`src/rtl/riscv_mem_pkg.sv`:
```
// Shared memory-path definitions: store funct3 encodings, store-unit state encoding
// and byte-enable patterns. The load-side extract logic uses the same funct3 constants.
package riscv_mem_pkg;

    localparam logic [2:0] F3_SB = 3'b000;
    localparam logic [2:0] F3_SH = 3'b001;
    localparam logic [2:0] F3_SW = 3'b010;

    localparam logic [3:0] BE_BYTE0   = 4'b0001;
    localparam logic [3:0] BE_HALF_LO = 4'b0011;
    localparam logic [3:0] BE_HALF_HI = 4'b1100;
    localparam logic [3:0] BE_WORD    = 4'b1111;

    typedef enum logic [1:0] {
        ST_IDLE  = 2'd0,
        ST_ISSUE = 2'd1,
        ST_DONE  = 2'd2,
        ST_ERR   = 2'd3
    } sdu_state_e;

endpackage

```
`src/rtl/store_lane_align.sv`:
```
// Store lane formatter: funct3/addr[1:0]/rs2 -> replicated write data, byte enables, error flags.
// Purely combinational, no latency, no backpressure. Misalignment is only flagged when
// MISALIGN_TRAP_EN is defined; otherwise SH/SW ignore the low address bits they do not use.
module store_lane_align
    import riscv_mem_pkg::*;
(
    input  logic [2:0]  i_funct3,
    input  logic [1:0]  i_addr_lo,
    input  logic [31:0] i_wdata,
    output logic [31:0] o_wd,
    output logic [3:0]  o_be,
    output logic        o_misaligned,
    output logic        o_illegal
);

    logic w_mis_half;
    logic w_mis_word;

`ifdef MISALIGN_TRAP_EN
    assign w_mis_half = i_addr_lo[0];
    assign w_mis_word = |i_addr_lo;
`else
    assign w_mis_half = 1'b0;
    assign w_mis_word = 1'b0;
`endif

    always_comb begin
        o_wd         = i_wdata;
        o_be         = 4'b0000;
        o_misaligned = 1'b0;
        o_illegal    = 1'b0;
        case (i_funct3)
            F3_SB: begin
                o_be = BE_BYTE0 << i_addr_lo;
                o_wd = {4{i_wdata[7:0]}};
            end
            F3_SH: begin
                o_be         = i_addr_lo[1] ? BE_HALF_HI : BE_HALF_LO;
                o_wd         = {2{i_wdata[15:0]}};
                o_misaligned = w_mis_half;
            end
            F3_SW: begin
                o_be         = BE_WORD;
                o_misaligned = w_mis_word;
            end
            default: begin
                o_illegal = 1'b1;
            end
        endcase
    end

endmodule

```
`src/rtl/store_data_unit.sv`:
```
// Store data unit: formats rs2 into byte lanes and drives the data-memory write port.
// Latency: mem_we from the cycle after start; done/fault one cycle after the write ends; min 3 cycles.
// Backpressure: holds mem_we/payload stable until mem_ready, faults after TIMEOUT cycles (MISALIGN_TRAP_EN adds alignment trap).
module store_data_unit
    import riscv_mem_pkg::*;
#(
    parameter int TIMEOUT = 16,
    parameter int CNT_W   = 8
) (
    input  logic        clk,
    input  logic        reset,
    input  logic        start,
    input  logic [2:0]  funct3,
    input  logic [31:0] addr,
    input  logic [31:0] wdata_in,
    output logic        busy,
    output logic        done,
    output logic        fault,
    output logic        mem_we,
    input  logic        mem_ready,
    output logic [31:0] mem_addr,
    output logic [31:0] mem_wd,
    output logic [3:0]  mem_be
);

    localparam logic [CNT_W-1:0] CNT_LAST = CNT_W'(TIMEOUT - 1);

    sdu_state_e       r_state;
    sdu_state_e       w_state_nxt;
    logic [CNT_W-1:0] r_cnt;
    logic [31:0]      r_mem_addr;
    logic [31:0]      r_mem_wd;
    logic [3:0]       r_mem_be;

    logic [31:0]      w_wd;
    logic [3:0]       w_be;
    logic             w_misaligned;
    logic             w_illegal;
    logic             w_accept;

    store_lane_align u_align (
        .i_funct3     (funct3),
        .i_addr_lo    (addr[1:0]),
        .i_wdata      (wdata_in),
        .o_wd         (w_wd),
        .o_be         (w_be),
        .o_misaligned (w_misaligned),
        .o_illegal    (w_illegal)
    );

    always_ff @(posedge clk) begin
        if (!reset) begin
            r_state <= ST_IDLE;
        end else begin
            r_state <= w_state_nxt;
        end
    end

    always_comb begin
        w_state_nxt = r_state;
        w_accept    = 1'b0;
        busy        = 1'b1;
        done        = 1'b0;
        fault       = 1'b0;
        mem_we      = 1'b0;
        case (r_state)
            ST_IDLE: begin
                busy = 1'b0;
                if (start) begin
                    w_accept    = 1'b1;
                    w_state_nxt = (w_illegal || w_misaligned) ? ST_ERR : ST_ISSUE;
                end
            end
            ST_ISSUE: begin
                mem_we = 1'b1;
                if (mem_ready) begin
                    w_state_nxt = ST_DONE;
                end else if (r_cnt == CNT_LAST) begin
                    w_state_nxt = ST_ERR;
                end
            end
            ST_DONE: begin
                done        = 1'b1;
                w_state_nxt = ST_IDLE;
            end
            ST_ERR: begin
                fault       = 1'b1;
                w_state_nxt = ST_IDLE;
            end
            default: begin
                w_state_nxt = ST_IDLE;
            end
        endcase
    end

    // Counter sits at zero whenever idle, so every new ISSUE starts a fresh wait window.
    always_ff @(posedge clk) begin
        if (!reset) begin
            r_cnt <= '0;
        end else if (r_state == ST_ISSUE && !mem_ready) begin
            r_cnt <= r_cnt + CNT_W'(1);
        end else if (r_state != ST_ISSUE) begin
            r_cnt <= '0;
        end
    end

    always_ff @(posedge clk) begin
        if (!reset) begin
            r_mem_addr <= '0;
            r_mem_wd   <= '0;
            r_mem_be   <= '0;
        end else if (w_accept) begin
            r_mem_addr <= {addr[31:2], 2'b00};
            r_mem_wd   <= w_wd;
            r_mem_be   <= w_be;
        end
    end

    assign mem_addr = r_mem_addr;
    assign mem_wd   = r_mem_wd;
    assign mem_be   = r_mem_be;

endmodule

```
`config.mk`:
```
export PLATFORM = ihp-sg13g2
export DESIGN_NAME = store_data_unit
export DESIGN_NICKNAME = d
export VERILOG_FILES = /design/src/rtl/riscv_mem_pkg.sv /design/src/rtl/store_lane_align.sv /design/src/rtl/store_data_unit.sv
export SDC_FILE = /design/constraint.sdc
export NUM_CORES = 1
export LEC_CHECK = 0
export BUFFER_PORTS_ARGS = -buffer_cell sg13g2_buf_4
export CAP_MARGIN = 25
export CORE_AREA = 22 22 144 147
export CTS_CLUSTER_DIAMETER = 50
export CTS_CLUSTER_SIZE = 5
export DETAILED_ROUTE_END_ITERATION = 8
export DIE_AREA = 0 0 166 169
export PLACE_DENSITY = 0.74
export SLEW_MARGIN = 15
export SYNTH_ARGS = -nofsm -noshare
export SYNTH_HDL_FRONTEND = slang
export SYNTH_SLANG_ARGS = --single-unit
```
`constraint.sdc`:
```
create_clock -name clk -period 1.5 [get_ports clk]
set_clock_uncertainty 0.1 [all_clocks]
set_input_delay 0.075 -clock clk [delete_from_list [all_inputs] [get_ports clk]]
set_output_delay 0.075 -clock clk [all_outputs]
set_load 0.01 [all_outputs]
```
==> metrics.md, run 1 <==
| Metric | Value |
|---|---|
| P_leak | 338.9 nW |
| Netlist Area Pre-Place | 6655 um2 |
| Cells after Synth | 342 |
| First-pass GRT wire length | 27240 um |
| Pwr/cell area | 466.5 nW/um2 |
| Routed len/inst | 25.60 um |
| Pint | 4.315 mW |
| I/O Buffers | 140 |
| Endpoint type of the worst setup path | flop |
| Fin Setup TNS | 0 ps |
| Post-route worst setup slack | 46.93 ps |
| Gr usage total | 8.725% |
| Sequential area share after synthesis | 55.94% |
| Flop and latch count out of synthesis | 76 |
| Synth-to-Final Area Change | 69.08% |
| CTS clock-pin slew for the worst setup and hold paths | 30 ps |
| Routed Antenna Nets | 0 |
| Core footprint | 14750 um2 |
| Total iterations of the first detailed-routing run | 4 |
| Combinational group share of total power | 17.5% |
| DR DRC count | 0 |
| Setup repair after global routing missed its margin | false |
| Final setup fails | 0 |
| Final GP Congestion | 0.5785 |
| Clock Power Share | 25.7% |
| Top-Level Pins | 143 |
| Tcrit/Tclk final | 96.87% |
| Detailed Route Iter0 Violations | 170 |
| Average via count per standard cell | 5.153 |
| Setup CP Type | in2reg |
| CP required | 1610 ps |
| VDD IR max | 10.17 mV |
| Syn Area/Cell | 19.46 um2 |
| N_diodes | 0 |
| CTS tree | done |
| CP startpoint kind | primary input |
| Total power draw | 5.250 mW |
| Cell Area, Placed | 9292 um2 |
| Count of cell types in the netlist | 28 |
| Failing checks | fanout limit |
| WHS | 26.20 ps |
| Wirelength, routed | 17610 um |
| Final nets | 757 |
| Dominant synthesized flop cell | dfrbpq_1 |
| Net switching power | 0.9346 mW |
| Max transition margin | 90.68% |
| Final Hold Vio Count | 0 |
| Clock sink count | 76 |
| Post-route design area | 11250 um2 |
| Max Clk Rate | 688.2 MHz |
| Switching Share | 17.80% |
| Vias | 3545 |
| CTS H-Tree Depth | 4 |
| Vias in the first global route | 3769 |
| Initial Utilization | 45.13% |
| Fillers | 582 |
| Antenna violations before repair | 0 |
| Max Slew Vio Count | 0 |
| DIE WIDTH | 166 um |
| Die ar. | 28050 um2 |
| HP Class | in2reg |
| Largest net degree at the start of global routing | 17 |
| Row count | 32 |
| Worst slew pin tran | 233.6 ps |
| Status | finished with violations |
| Chip height | 169 um |
| Worst Path Max Fanout | 8 |
| Reg power frac | 56.9% |
| Share of layout cells above drive strength 1 | 25.87% |
| Max-fanout violation count | 1 |
| Post-layout min period | 1453 ps |
| CTS Buffer Depth | 2 |
| Clk root buf | buf_4 |
| Tap cells | 0 |
| Setup WS pre-CTS | 82.10 ps |
| Detailed placement HPWL | 13090 um |
| TritonCTS Buffers | 17 |
| Grt total ovfl | 0 |
| Synth Warn # | 1 |
| Worst path arrival time | 1570 ps |
| Reported max-cap violation count | 0 |
| Clock latency at the later pin of the worst-skew pair | 330 ps |
==> registers in the layout (all words and copies together) (netlist names) <==
| register | cells |
|---|---|
| mem_wd | 32 |
| mem_addr | 30 |
| mem_be | 4 |
| r_state | 2 |
| r_cnt | 8 |
==> cells in the final DEF (no fill, tap or decap), drive strengths merged <==
cell type / instances
nand4: 1
tiehi: 76
nand2b: 11
nor2b: 6
nor4: 2
o21ai: 55
dfrbpq: 76
and2: 40
a21oi: 37
inv: 9
xnor2: 6
nor2: 14
dlygate4sd3: 89
mux2: 38
or2: 2
xor2: 1
a21o: 8
nand2: 4
buf: 203
nor3: 3
nand3b: 1
nand3: 3
tielo: 2
a221oi: 1
==> power by group through the flow <==
stage	sequential (mW)	combinational, mW	clock, mW
after global placement	3.01	0.723	0
after detailed placement	3.01	0.733	0
final	2.99	0.917	1.35
after floorplan	3.02	0.343	0
after global routing	3.00	0.990	1.45
after CTS	2.99	0.901	1.38
==> cell usage after synthesis, types with 4 or more instances <==
cell	count	share of area, %
a21o_1	8	1.5
a21oi_1	37	5.0
and2_1	40	5.5
buf_1	15	1.6
dfrbpq_1	76	56
inv_1	5	0.41
mux2_1	38	10
nand2_1	4	0.44
nand2b_1	11	1.5
nor2_1	11	1.2
nor2b_1	6	0.82
o21ai_1	55	7.5
xnor2_1	6	1.3
==> cell families (layout without fill, tap and decap cells) <==
group / after synthesis / in the layout / synth area share [%]
compound gates: 101 / 101 / 14.29
simple gates: 87 / 87 / 11.67
flops: 76 / 76 / 55.94
mux: 38 / 38 / 10.36
buf+inv: 31 / 301 / 5.998
xor+xnor: 7 / 7 / 1.527
other cells: 2 / 78 / 0.2181
==> metal layers <==
layer / track usage, % / part of all wire [%] / vias to the layer above / routed length [um]
Metal1: - / - / 1855 / -
Metal2: 22.88 / 55 / 1622 / 9633
Metal3: 13.16 / 44 / 66 / 7676
Metal4: 0.1303 / 1.7 / 2 / 295
Metal5: 0 / 0.028 / - / 5
==> worst paths after layout <==
path / cells past startpoint / to / from / slack [ps]
worst max-delay path: 9 / mem_wd[29] / funct3[1] / 50
worst min-delay path: 4 / mem_wd[9] / funct3[0] / 30
worst max register to register: 6 / mem_wd[30] / r_state[0] / 70
worst min register to register: 2 / r_cnt[3] / r_cnt[3] / 230
==> critical path: stages <==
cell           delay [ps]
dlygate4sd3_1         370
buf_4                  90
or2_1                 180
buf_1                 140
buf_2                 130
a21o_1                120
o21ai_1                40
dlygate4sd3_1         390
a21oi_1                50
==> per-stage QoR <==
step	std cells	util [%]
after detailed placement	572	63.00
after CTS	682	75.66
after floorplan	418	-
final	688	76.30
after global placement	571	62.96
after global routing	688	76.30
==> area by class of cell <==
cell class / instances / area [um2] / area share (%)
clock inverter: 4 / 21.77 / 0.1935
inverter: 5 / 27.22 / 0.2419
clock buffer: 17 / 391.9 / 3.483
multi-input combinational: 233 / 2531 / 22.49
sequential: 76 / 3723 / 33.09
timing repair buffer: 275 / 3992 / 35.47
tie: 78 / 566.1 / 5.031
==> timing repair <==
action                                 4_1_cts  5_1_grt
resized for setup                            0        6
setup endpoints to repair                    0       15
endpoints found under the hold margin       76        0
setup buffers                                0        6
hold buffers                                89        0
No activity file was read; power rests on OpenSTA's default activity.
==> inputs of run 2 (changes only) <==
- RECOVER_POWER: not set -> 25
==> run 2 against run 1 <==
Effect of this change: the run still ends with fanout limit unresolved; critical path depth unchanged; clock power about the same; sequential power barely moved; non-clock buffer count unchanged; largest cell class unchanged; largest power group unchanged; highest routed layer is now Metal4.
==> metrics.md, run 2 (synthesis results as in run 1) <==
| Metric | Value |
|---|---|
| Crit-path most repeated cell | dlygate4sd3_1 |
| I/O Buffers | 140 |
| Post-layout min period | 1450 ps |
| Clock sink count | 76 |
| WL Metal3 | 7642 um |
| R2R depth | 6 |
| Average via count per standard cell | 5.166 |
| Setup WS pre-CTS | 82.10 ps |
| Share of layout cells above drive strength 1 | 20.78% |
| Failing checks | fanout limit |
| CTS H-Tree Depth | 4 |
| Clk root buf | buf_4 |
| Detailed Route Iter0 Violations | 164 |
| Core footprint | 14750 um2 |
| Slowest stage delay, CP | 390 ps |
| DR WL Metal4 | 346 um |
| Worst Path Max Fanout | 8 |
| DR DRC count | 0 |
| Worst path arrival time | 1560 ps |
| Tap cells | 0 |
| Hold path start | funct3[0] |
| DIE WIDTH | 166 um |
| N_diodes | 0 |
| Max reg flops | 32 |
| Max-fanout violation count | 1 |
| Pwr/cell area | 471.0 nW/um2 |
| Grt total ovfl | 0 |
| Final GP Congestion | 0.5785 |
| CTS Buffer Depth | 2 |
| Routed len/inst | 25.57 um |
| Min-Delay Endpoint | mem_wd[9] |
| First-pass GRT wire length | 27240 um |
| Setup CP Type | in2reg |
| CTS tree | done |
| Chip height | 169 um |
| Setup repair after global routing missed its margin | false |
| Reported max-cap violation count | 0 |
| Max Slew Vio Count | 0 |
| Final Hold Vio Count | 0 |
| Die ar. | 28050 um2 |
| VDD IR max | 9.849 mV |
| Hold Path Depth | 4 |
| Vias | 3554 |
| Fin Setup TNS | 0 ps |
| Max transition margin | 90.68% |
| Clock latency at the later pin of the worst-skew pair | 330 ps |
| Max Clk Rate | 689.7 MHz |
| TritonCTS Buffers | 17 |
| Endpoint type of the worst setup path | flop |
| WHS | 27.69 ps |
| Top-Level Pins | 143 |
| Wirelength, routed | 17600 um |
| Slowest-stage cell, CP | dlygate4sd3_1 |
| Worst slew pin tran | 233.6 ps |
| Reg2reg start | r_state[0] |
| Routed Antenna Nets | 0 |
| HP Class | in2reg |
| Total iterations of the first detailed-routing run | 4 |
| Synth-to-Final Area Change | 66.14% |
| Gr usage total | 8.725% |
| Routed Metal2 length | 9606 um |
| Worst R2R End | mem_wd[30] |
| Reg-to-reg setup timing slack | 70 ps |
| Most frequent cells in the layout | 106 x buf_4, 89 x dlygate4sd3_1, 76 x dfrbpq_1, 76 x tiehi, 58 x buf_1 |
| Antenna violations before repair | 0 |
| Final nets | 757 |
| Post-route worst setup slack | 50.02 ps |
| Final setup fails | 0 |
| Initial Utilization | 45.13% |
| Worst-path cell chain | dlygate4sd3_1 -> buf_4 -> or2_1 -> buf_1 -> buf_2 -> a21o_1 -> o21ai_1 -> dlygate4sd3_1 -> a21oi_1 |
| Most common cell after layout, fill and taps aside | buf_4 |
| CTS clock-pin slew for the worst setup and hold paths | 30 ps |
| Largest net degree at the start of global routing | 17 |
| Tcrit/Tclk final | 96.67% |
| CP required | 1610 ps |
| CP startpoint kind | primary input |
| P_leak | 342.1 nW |
| Detailed placement HPWL | 13090 um |
| Vias in the first global route | 3769 |
| Row count | 32 |
| Status | finished with violations |
[run 2: final cells by class]
| type | instances | area [um2] |
|---|---|---|
| Timing Repair Buffer | 275 | 3796 |
| Multi-Input combinational cell | 233 | 2531 |
| Tie cell | 78 | 566.1 |
| Sequential cell | 76 | 3723 |
| Clock inverter | 4 | 21.77 |
| Clock buffer | 17 | 391.9 |
| Fill cell | 604 | 3690 |
| Inverter | 5 | 27.22 |
[run 2: stage by stage]
step	utilization, %	area [um2]	total power [mW]	cells
CTS	75.66	11160	5.264	682
global route	74.98	11060	5.398	688
global placement	62.96	9284	3.732	571
floorplan	-	7207	3.367	418
detailed placement	63.00	9292	3.745	572
finish	74.98	11060	5.208	688
[run 2: worst max path at each step]
stage               startpoint            to  slack [ps]
floorplan           r_state[0]  mem_addr[24]         460
global placement    r_state[0]    mem_wd[11]         310
detailed placement  r_state[0]     mem_wd[8]          80
CTS                  funct3[1]     mem_be[2]           1
global route         funct3[1]     mem_be[2]           3
finish               funct3[1]    mem_wd[29]          50
[run 2: power breakdown]
part / total (mW) / internal, mW / switching [mW]
Clock: 1.35 / 0.811 / 0.534
Sequential: 2.98 / 2.93 / 0.0548
Combinational: 0.881 / 0.539 / 0.341
Total: 5.21 / 4.28 / 0.930
[run 2: critical path, delay by kind of cell]
| kind | cells | cell delay [ps] |
|---|---|---|
| buffers and inverters | 5 | 1100 |
| AND/OR/NAND/NOR | 1 | 180 |
| AO/OA/AOI/OAI | 3 | 210 |
[run 2: repair_timing]
item	CTS	global route
hold buffers	89	0
resized for setup	0	6
setup buffers	0	6
setup endpoints to repair	0	15
endpoints found under the hold margin	76	0
[run 2: layer usage]
layer   vias up  GRT usage (%)  part of all wire, %
Metal5        -              0                    0
Metal4        0         0.1303                  2.0
Metal3       71          13.16                   43
Metal2     1629          22.88                   55
Metal1     1854              -                    -
==> inputs of run 3 (changes only) <==
- SETUP_SLACK_MARGIN: not set -> 0.2
==> run 3 against run 2 <==
Effect of this change: the run ends with hold timing, fanout limit unresolved; core utilization shrank 0.86 points; cell area shrank 1.1%; maximum frequency grew 17%; combinational power shrank 2.5%; register-to-register slack gained 190 ps; die area is the same; cell count shrank 0.87%; sequential power is essentially flat; worst setup slack gained 210 ps; power shrank 0.36%.
==> metrics.md, run 3 (synthesis results as in run 1) <==
| Metric | Value |
|---|---|
| Initial Utilization | 45.13% |
| CTS H-Tree Depth | 4 |
| Worst Path Max Fanout | 8 |
| Combinational group share of total power | 16.5% |
| Vias | 3493 |
| Detailed placement HPWL | 13090 um |
| Post-Layout Cell Count | 682 |
| DR DRC count | 0 |
| Clock sink count | 76 |
| Failing checks | hold timing, fanout limit |
| First-pass GRT wire length | 27040 um |
| Share of layout cells above drive strength 1 | 20.23% |
| HP Class | in2reg |
| Max Slew Vio Count | 0 |
| Net switching power | 0.9269 mW |
| N_diodes | 0 |
| Wirelength, routed | 17350 um |
| VDD IR max | 9.887 mV |
| Max Clk Rate | 803.9 MHz |
| Vias in the first global route | 3753 |
| Synth-to-Final Area Change | 64.23% |
| DIE WIDTH | 166 um |
| Tcrit/Tclk final | 82.93% |
| Clock latency at the later pin of the worst-skew pair | 340 ps |
| Reported max-cap violation count | 0 |
| Row count | 32 |
| Largest net degree at the start of global routing | 17 |
| Post-layout min period | 1244 ps |
| Post-route design area | 10930 um2 |
| WHS | -61.46 ps |
| Average via count per standard cell | 5.122 |
| Total iterations of the first detailed-routing run | 4 |
| Final GP Congestion | 0.5785 |
| Gr usage total | 8.672% |
| Top-Level Pins | 143 |
| Grt total ovfl | 0 |
| Antenna violations before repair | 0 |
| Pint | 4.262 mW |
| CP required | 1620 ps |
| Endpoint type of the worst setup path | flop |
| Chip height | 169 um |
| Placed cells | 572 |
| Die ar. | 28050 um2 |
| Final setup fails | 0 |
| Setup repair after global routing missed its margin | true |
| Core footprint | 14750 um2 |
| Final nets | 751 |
| Final Hold Vio Count | 1 |
| Reg power frac | 57.4% |
| Tap cells | 0 |
| Clk root buf | buf_4 |
| Switching Share | 17.86% |
| Routed len/inst | 25.44 um |
| CP startpoint kind | flop |
| CTS tree | done |
| CTS clock-pin slew for the worst setup and hold paths | 30 ps |
| Routed Antenna Nets | 0 |
| Clock Power Share | 26.0% |
| TritonCTS Buffers | 17 |
| Detailed Route Iter0 Violations | 148 |
| P_leak | 345.9 nW |
| Pwr/cell area | 474.8 nW/um2 |
| Most frequent cells in the layout | 106 x buf_4, 84 x dlygate4sd3_1, 76 x dfrbpq_1, 76 x tiehi, 59 x buf_1 |
| Max-fanout violation count | 1 |
| I/O Buffers | 140 |
| Fin Setup TNS | 0 ps |
| Most common cell after layout, fill and taps aside | buf_4 |
| Max transition margin | 90.71% |
| Cell Area, Placed | 9292 um2 |
| Setup CP Type | reg2reg |
| Fillers | 618 |
| CTS Buffer Depth | 2 |
| Worst slew pin tran | 233.0 ps |
| Status | finished with violations |
| Worst path arrival time | 1360 ps |
| Max reg flops | 32 |
==> run 3: cell count changes in the layout (fill, tap and decap cells not counted) <==
cell	delta
dlygate4sd3_1	-5
a21oi_1	+2
a21oi_2	-2
buf_8	-2
buf_1	+1
buf_2	-1
dlygate4sd2_1	+1
==> run 3: what timing repair did <==
| action | 4_1_cts | 5_1_grt |
|---|---|---|
| setup endpoints to repair | 10 | 12 |
| endpoints found under the hold margin | 76 | 1 |
| resized for setup | 2 | 3 |
| setup buffers | 0 | 4 |
| hold buffers | 85 | 1 |
| pin swaps | 0 | 1 |
==> run 3: final timing paths <==
path | start | endpoint | slack [ps] | depth (start not counted)
worst max register to register | r_state[0] | mem_addr[18] | 260 | 8
worst min register to register | mem_wd[29] | mem_wd[29] | 220 | 2
worst min-delay path | funct3[2] | mem_be[2] | -60 | 4
worst max-delay path | r_state[0] | mem_addr[18] | 260 | 8
==> run 3: area by class of cell <==
cell class                      instances  area (um2)  share of cell area (%)
Clock buffer                           17       391.9                   3.586
Clock inverter                          4       21.77                  0.1992
Inverter                                5       27.22                  0.2490
Multi-Input combinational cell        233        2520                   23.06
Sequential cell                        76        3723                   34.06
Tie cell                               78       566.1                   5.179
Timing Repair Buffer                  269        3680                   33.67
==> run 3: stage by stage <==
step	total power, mW	util, %	setup slack, ps
3_3_place_gp	3.732	62.96	314.8
4_1_cts	5.253	75.25	213.0
2_1_floorplan	3.367	-	462.2
3_5_place_dp	3.745	63.00	82.10
6_report	5.190	74.11	256.0
5_1_grt	5.377	74.11	165.8
==> run 3: routing by layer <==
metal	share of wire, %	wire, um	vias to the layer above	GRT usage (%)
Metal1	-	-	1838	-
Metal2	55	9492	1597	22.72
Metal3	44	7591	58	13.16
Metal4	1.5	267	0	0.04885
Metal5	0	0	-	0
==> run 3: worst max-delay path, stage by stage, from the launching register on <==
cell	delay, ps
dfrbpq_1	220
nor2_2	80
and2_2	150
buf_1	90
buf_2	80
buf_8	80
buf_8	90
mux2_1	150
and2_1	80
==> run 3: power by group through the flow <==
stage               Sequential (mW)  Clock [mW]  Combinational, mW
finish                         2.98        1.35              0.859
floorplan                      3.02           0              0.343
CTS                            2.99        1.38              0.890
global placement               3.01           0              0.723
detailed placement             3.01           0              0.733
global route                   2.99        1.45              0.933
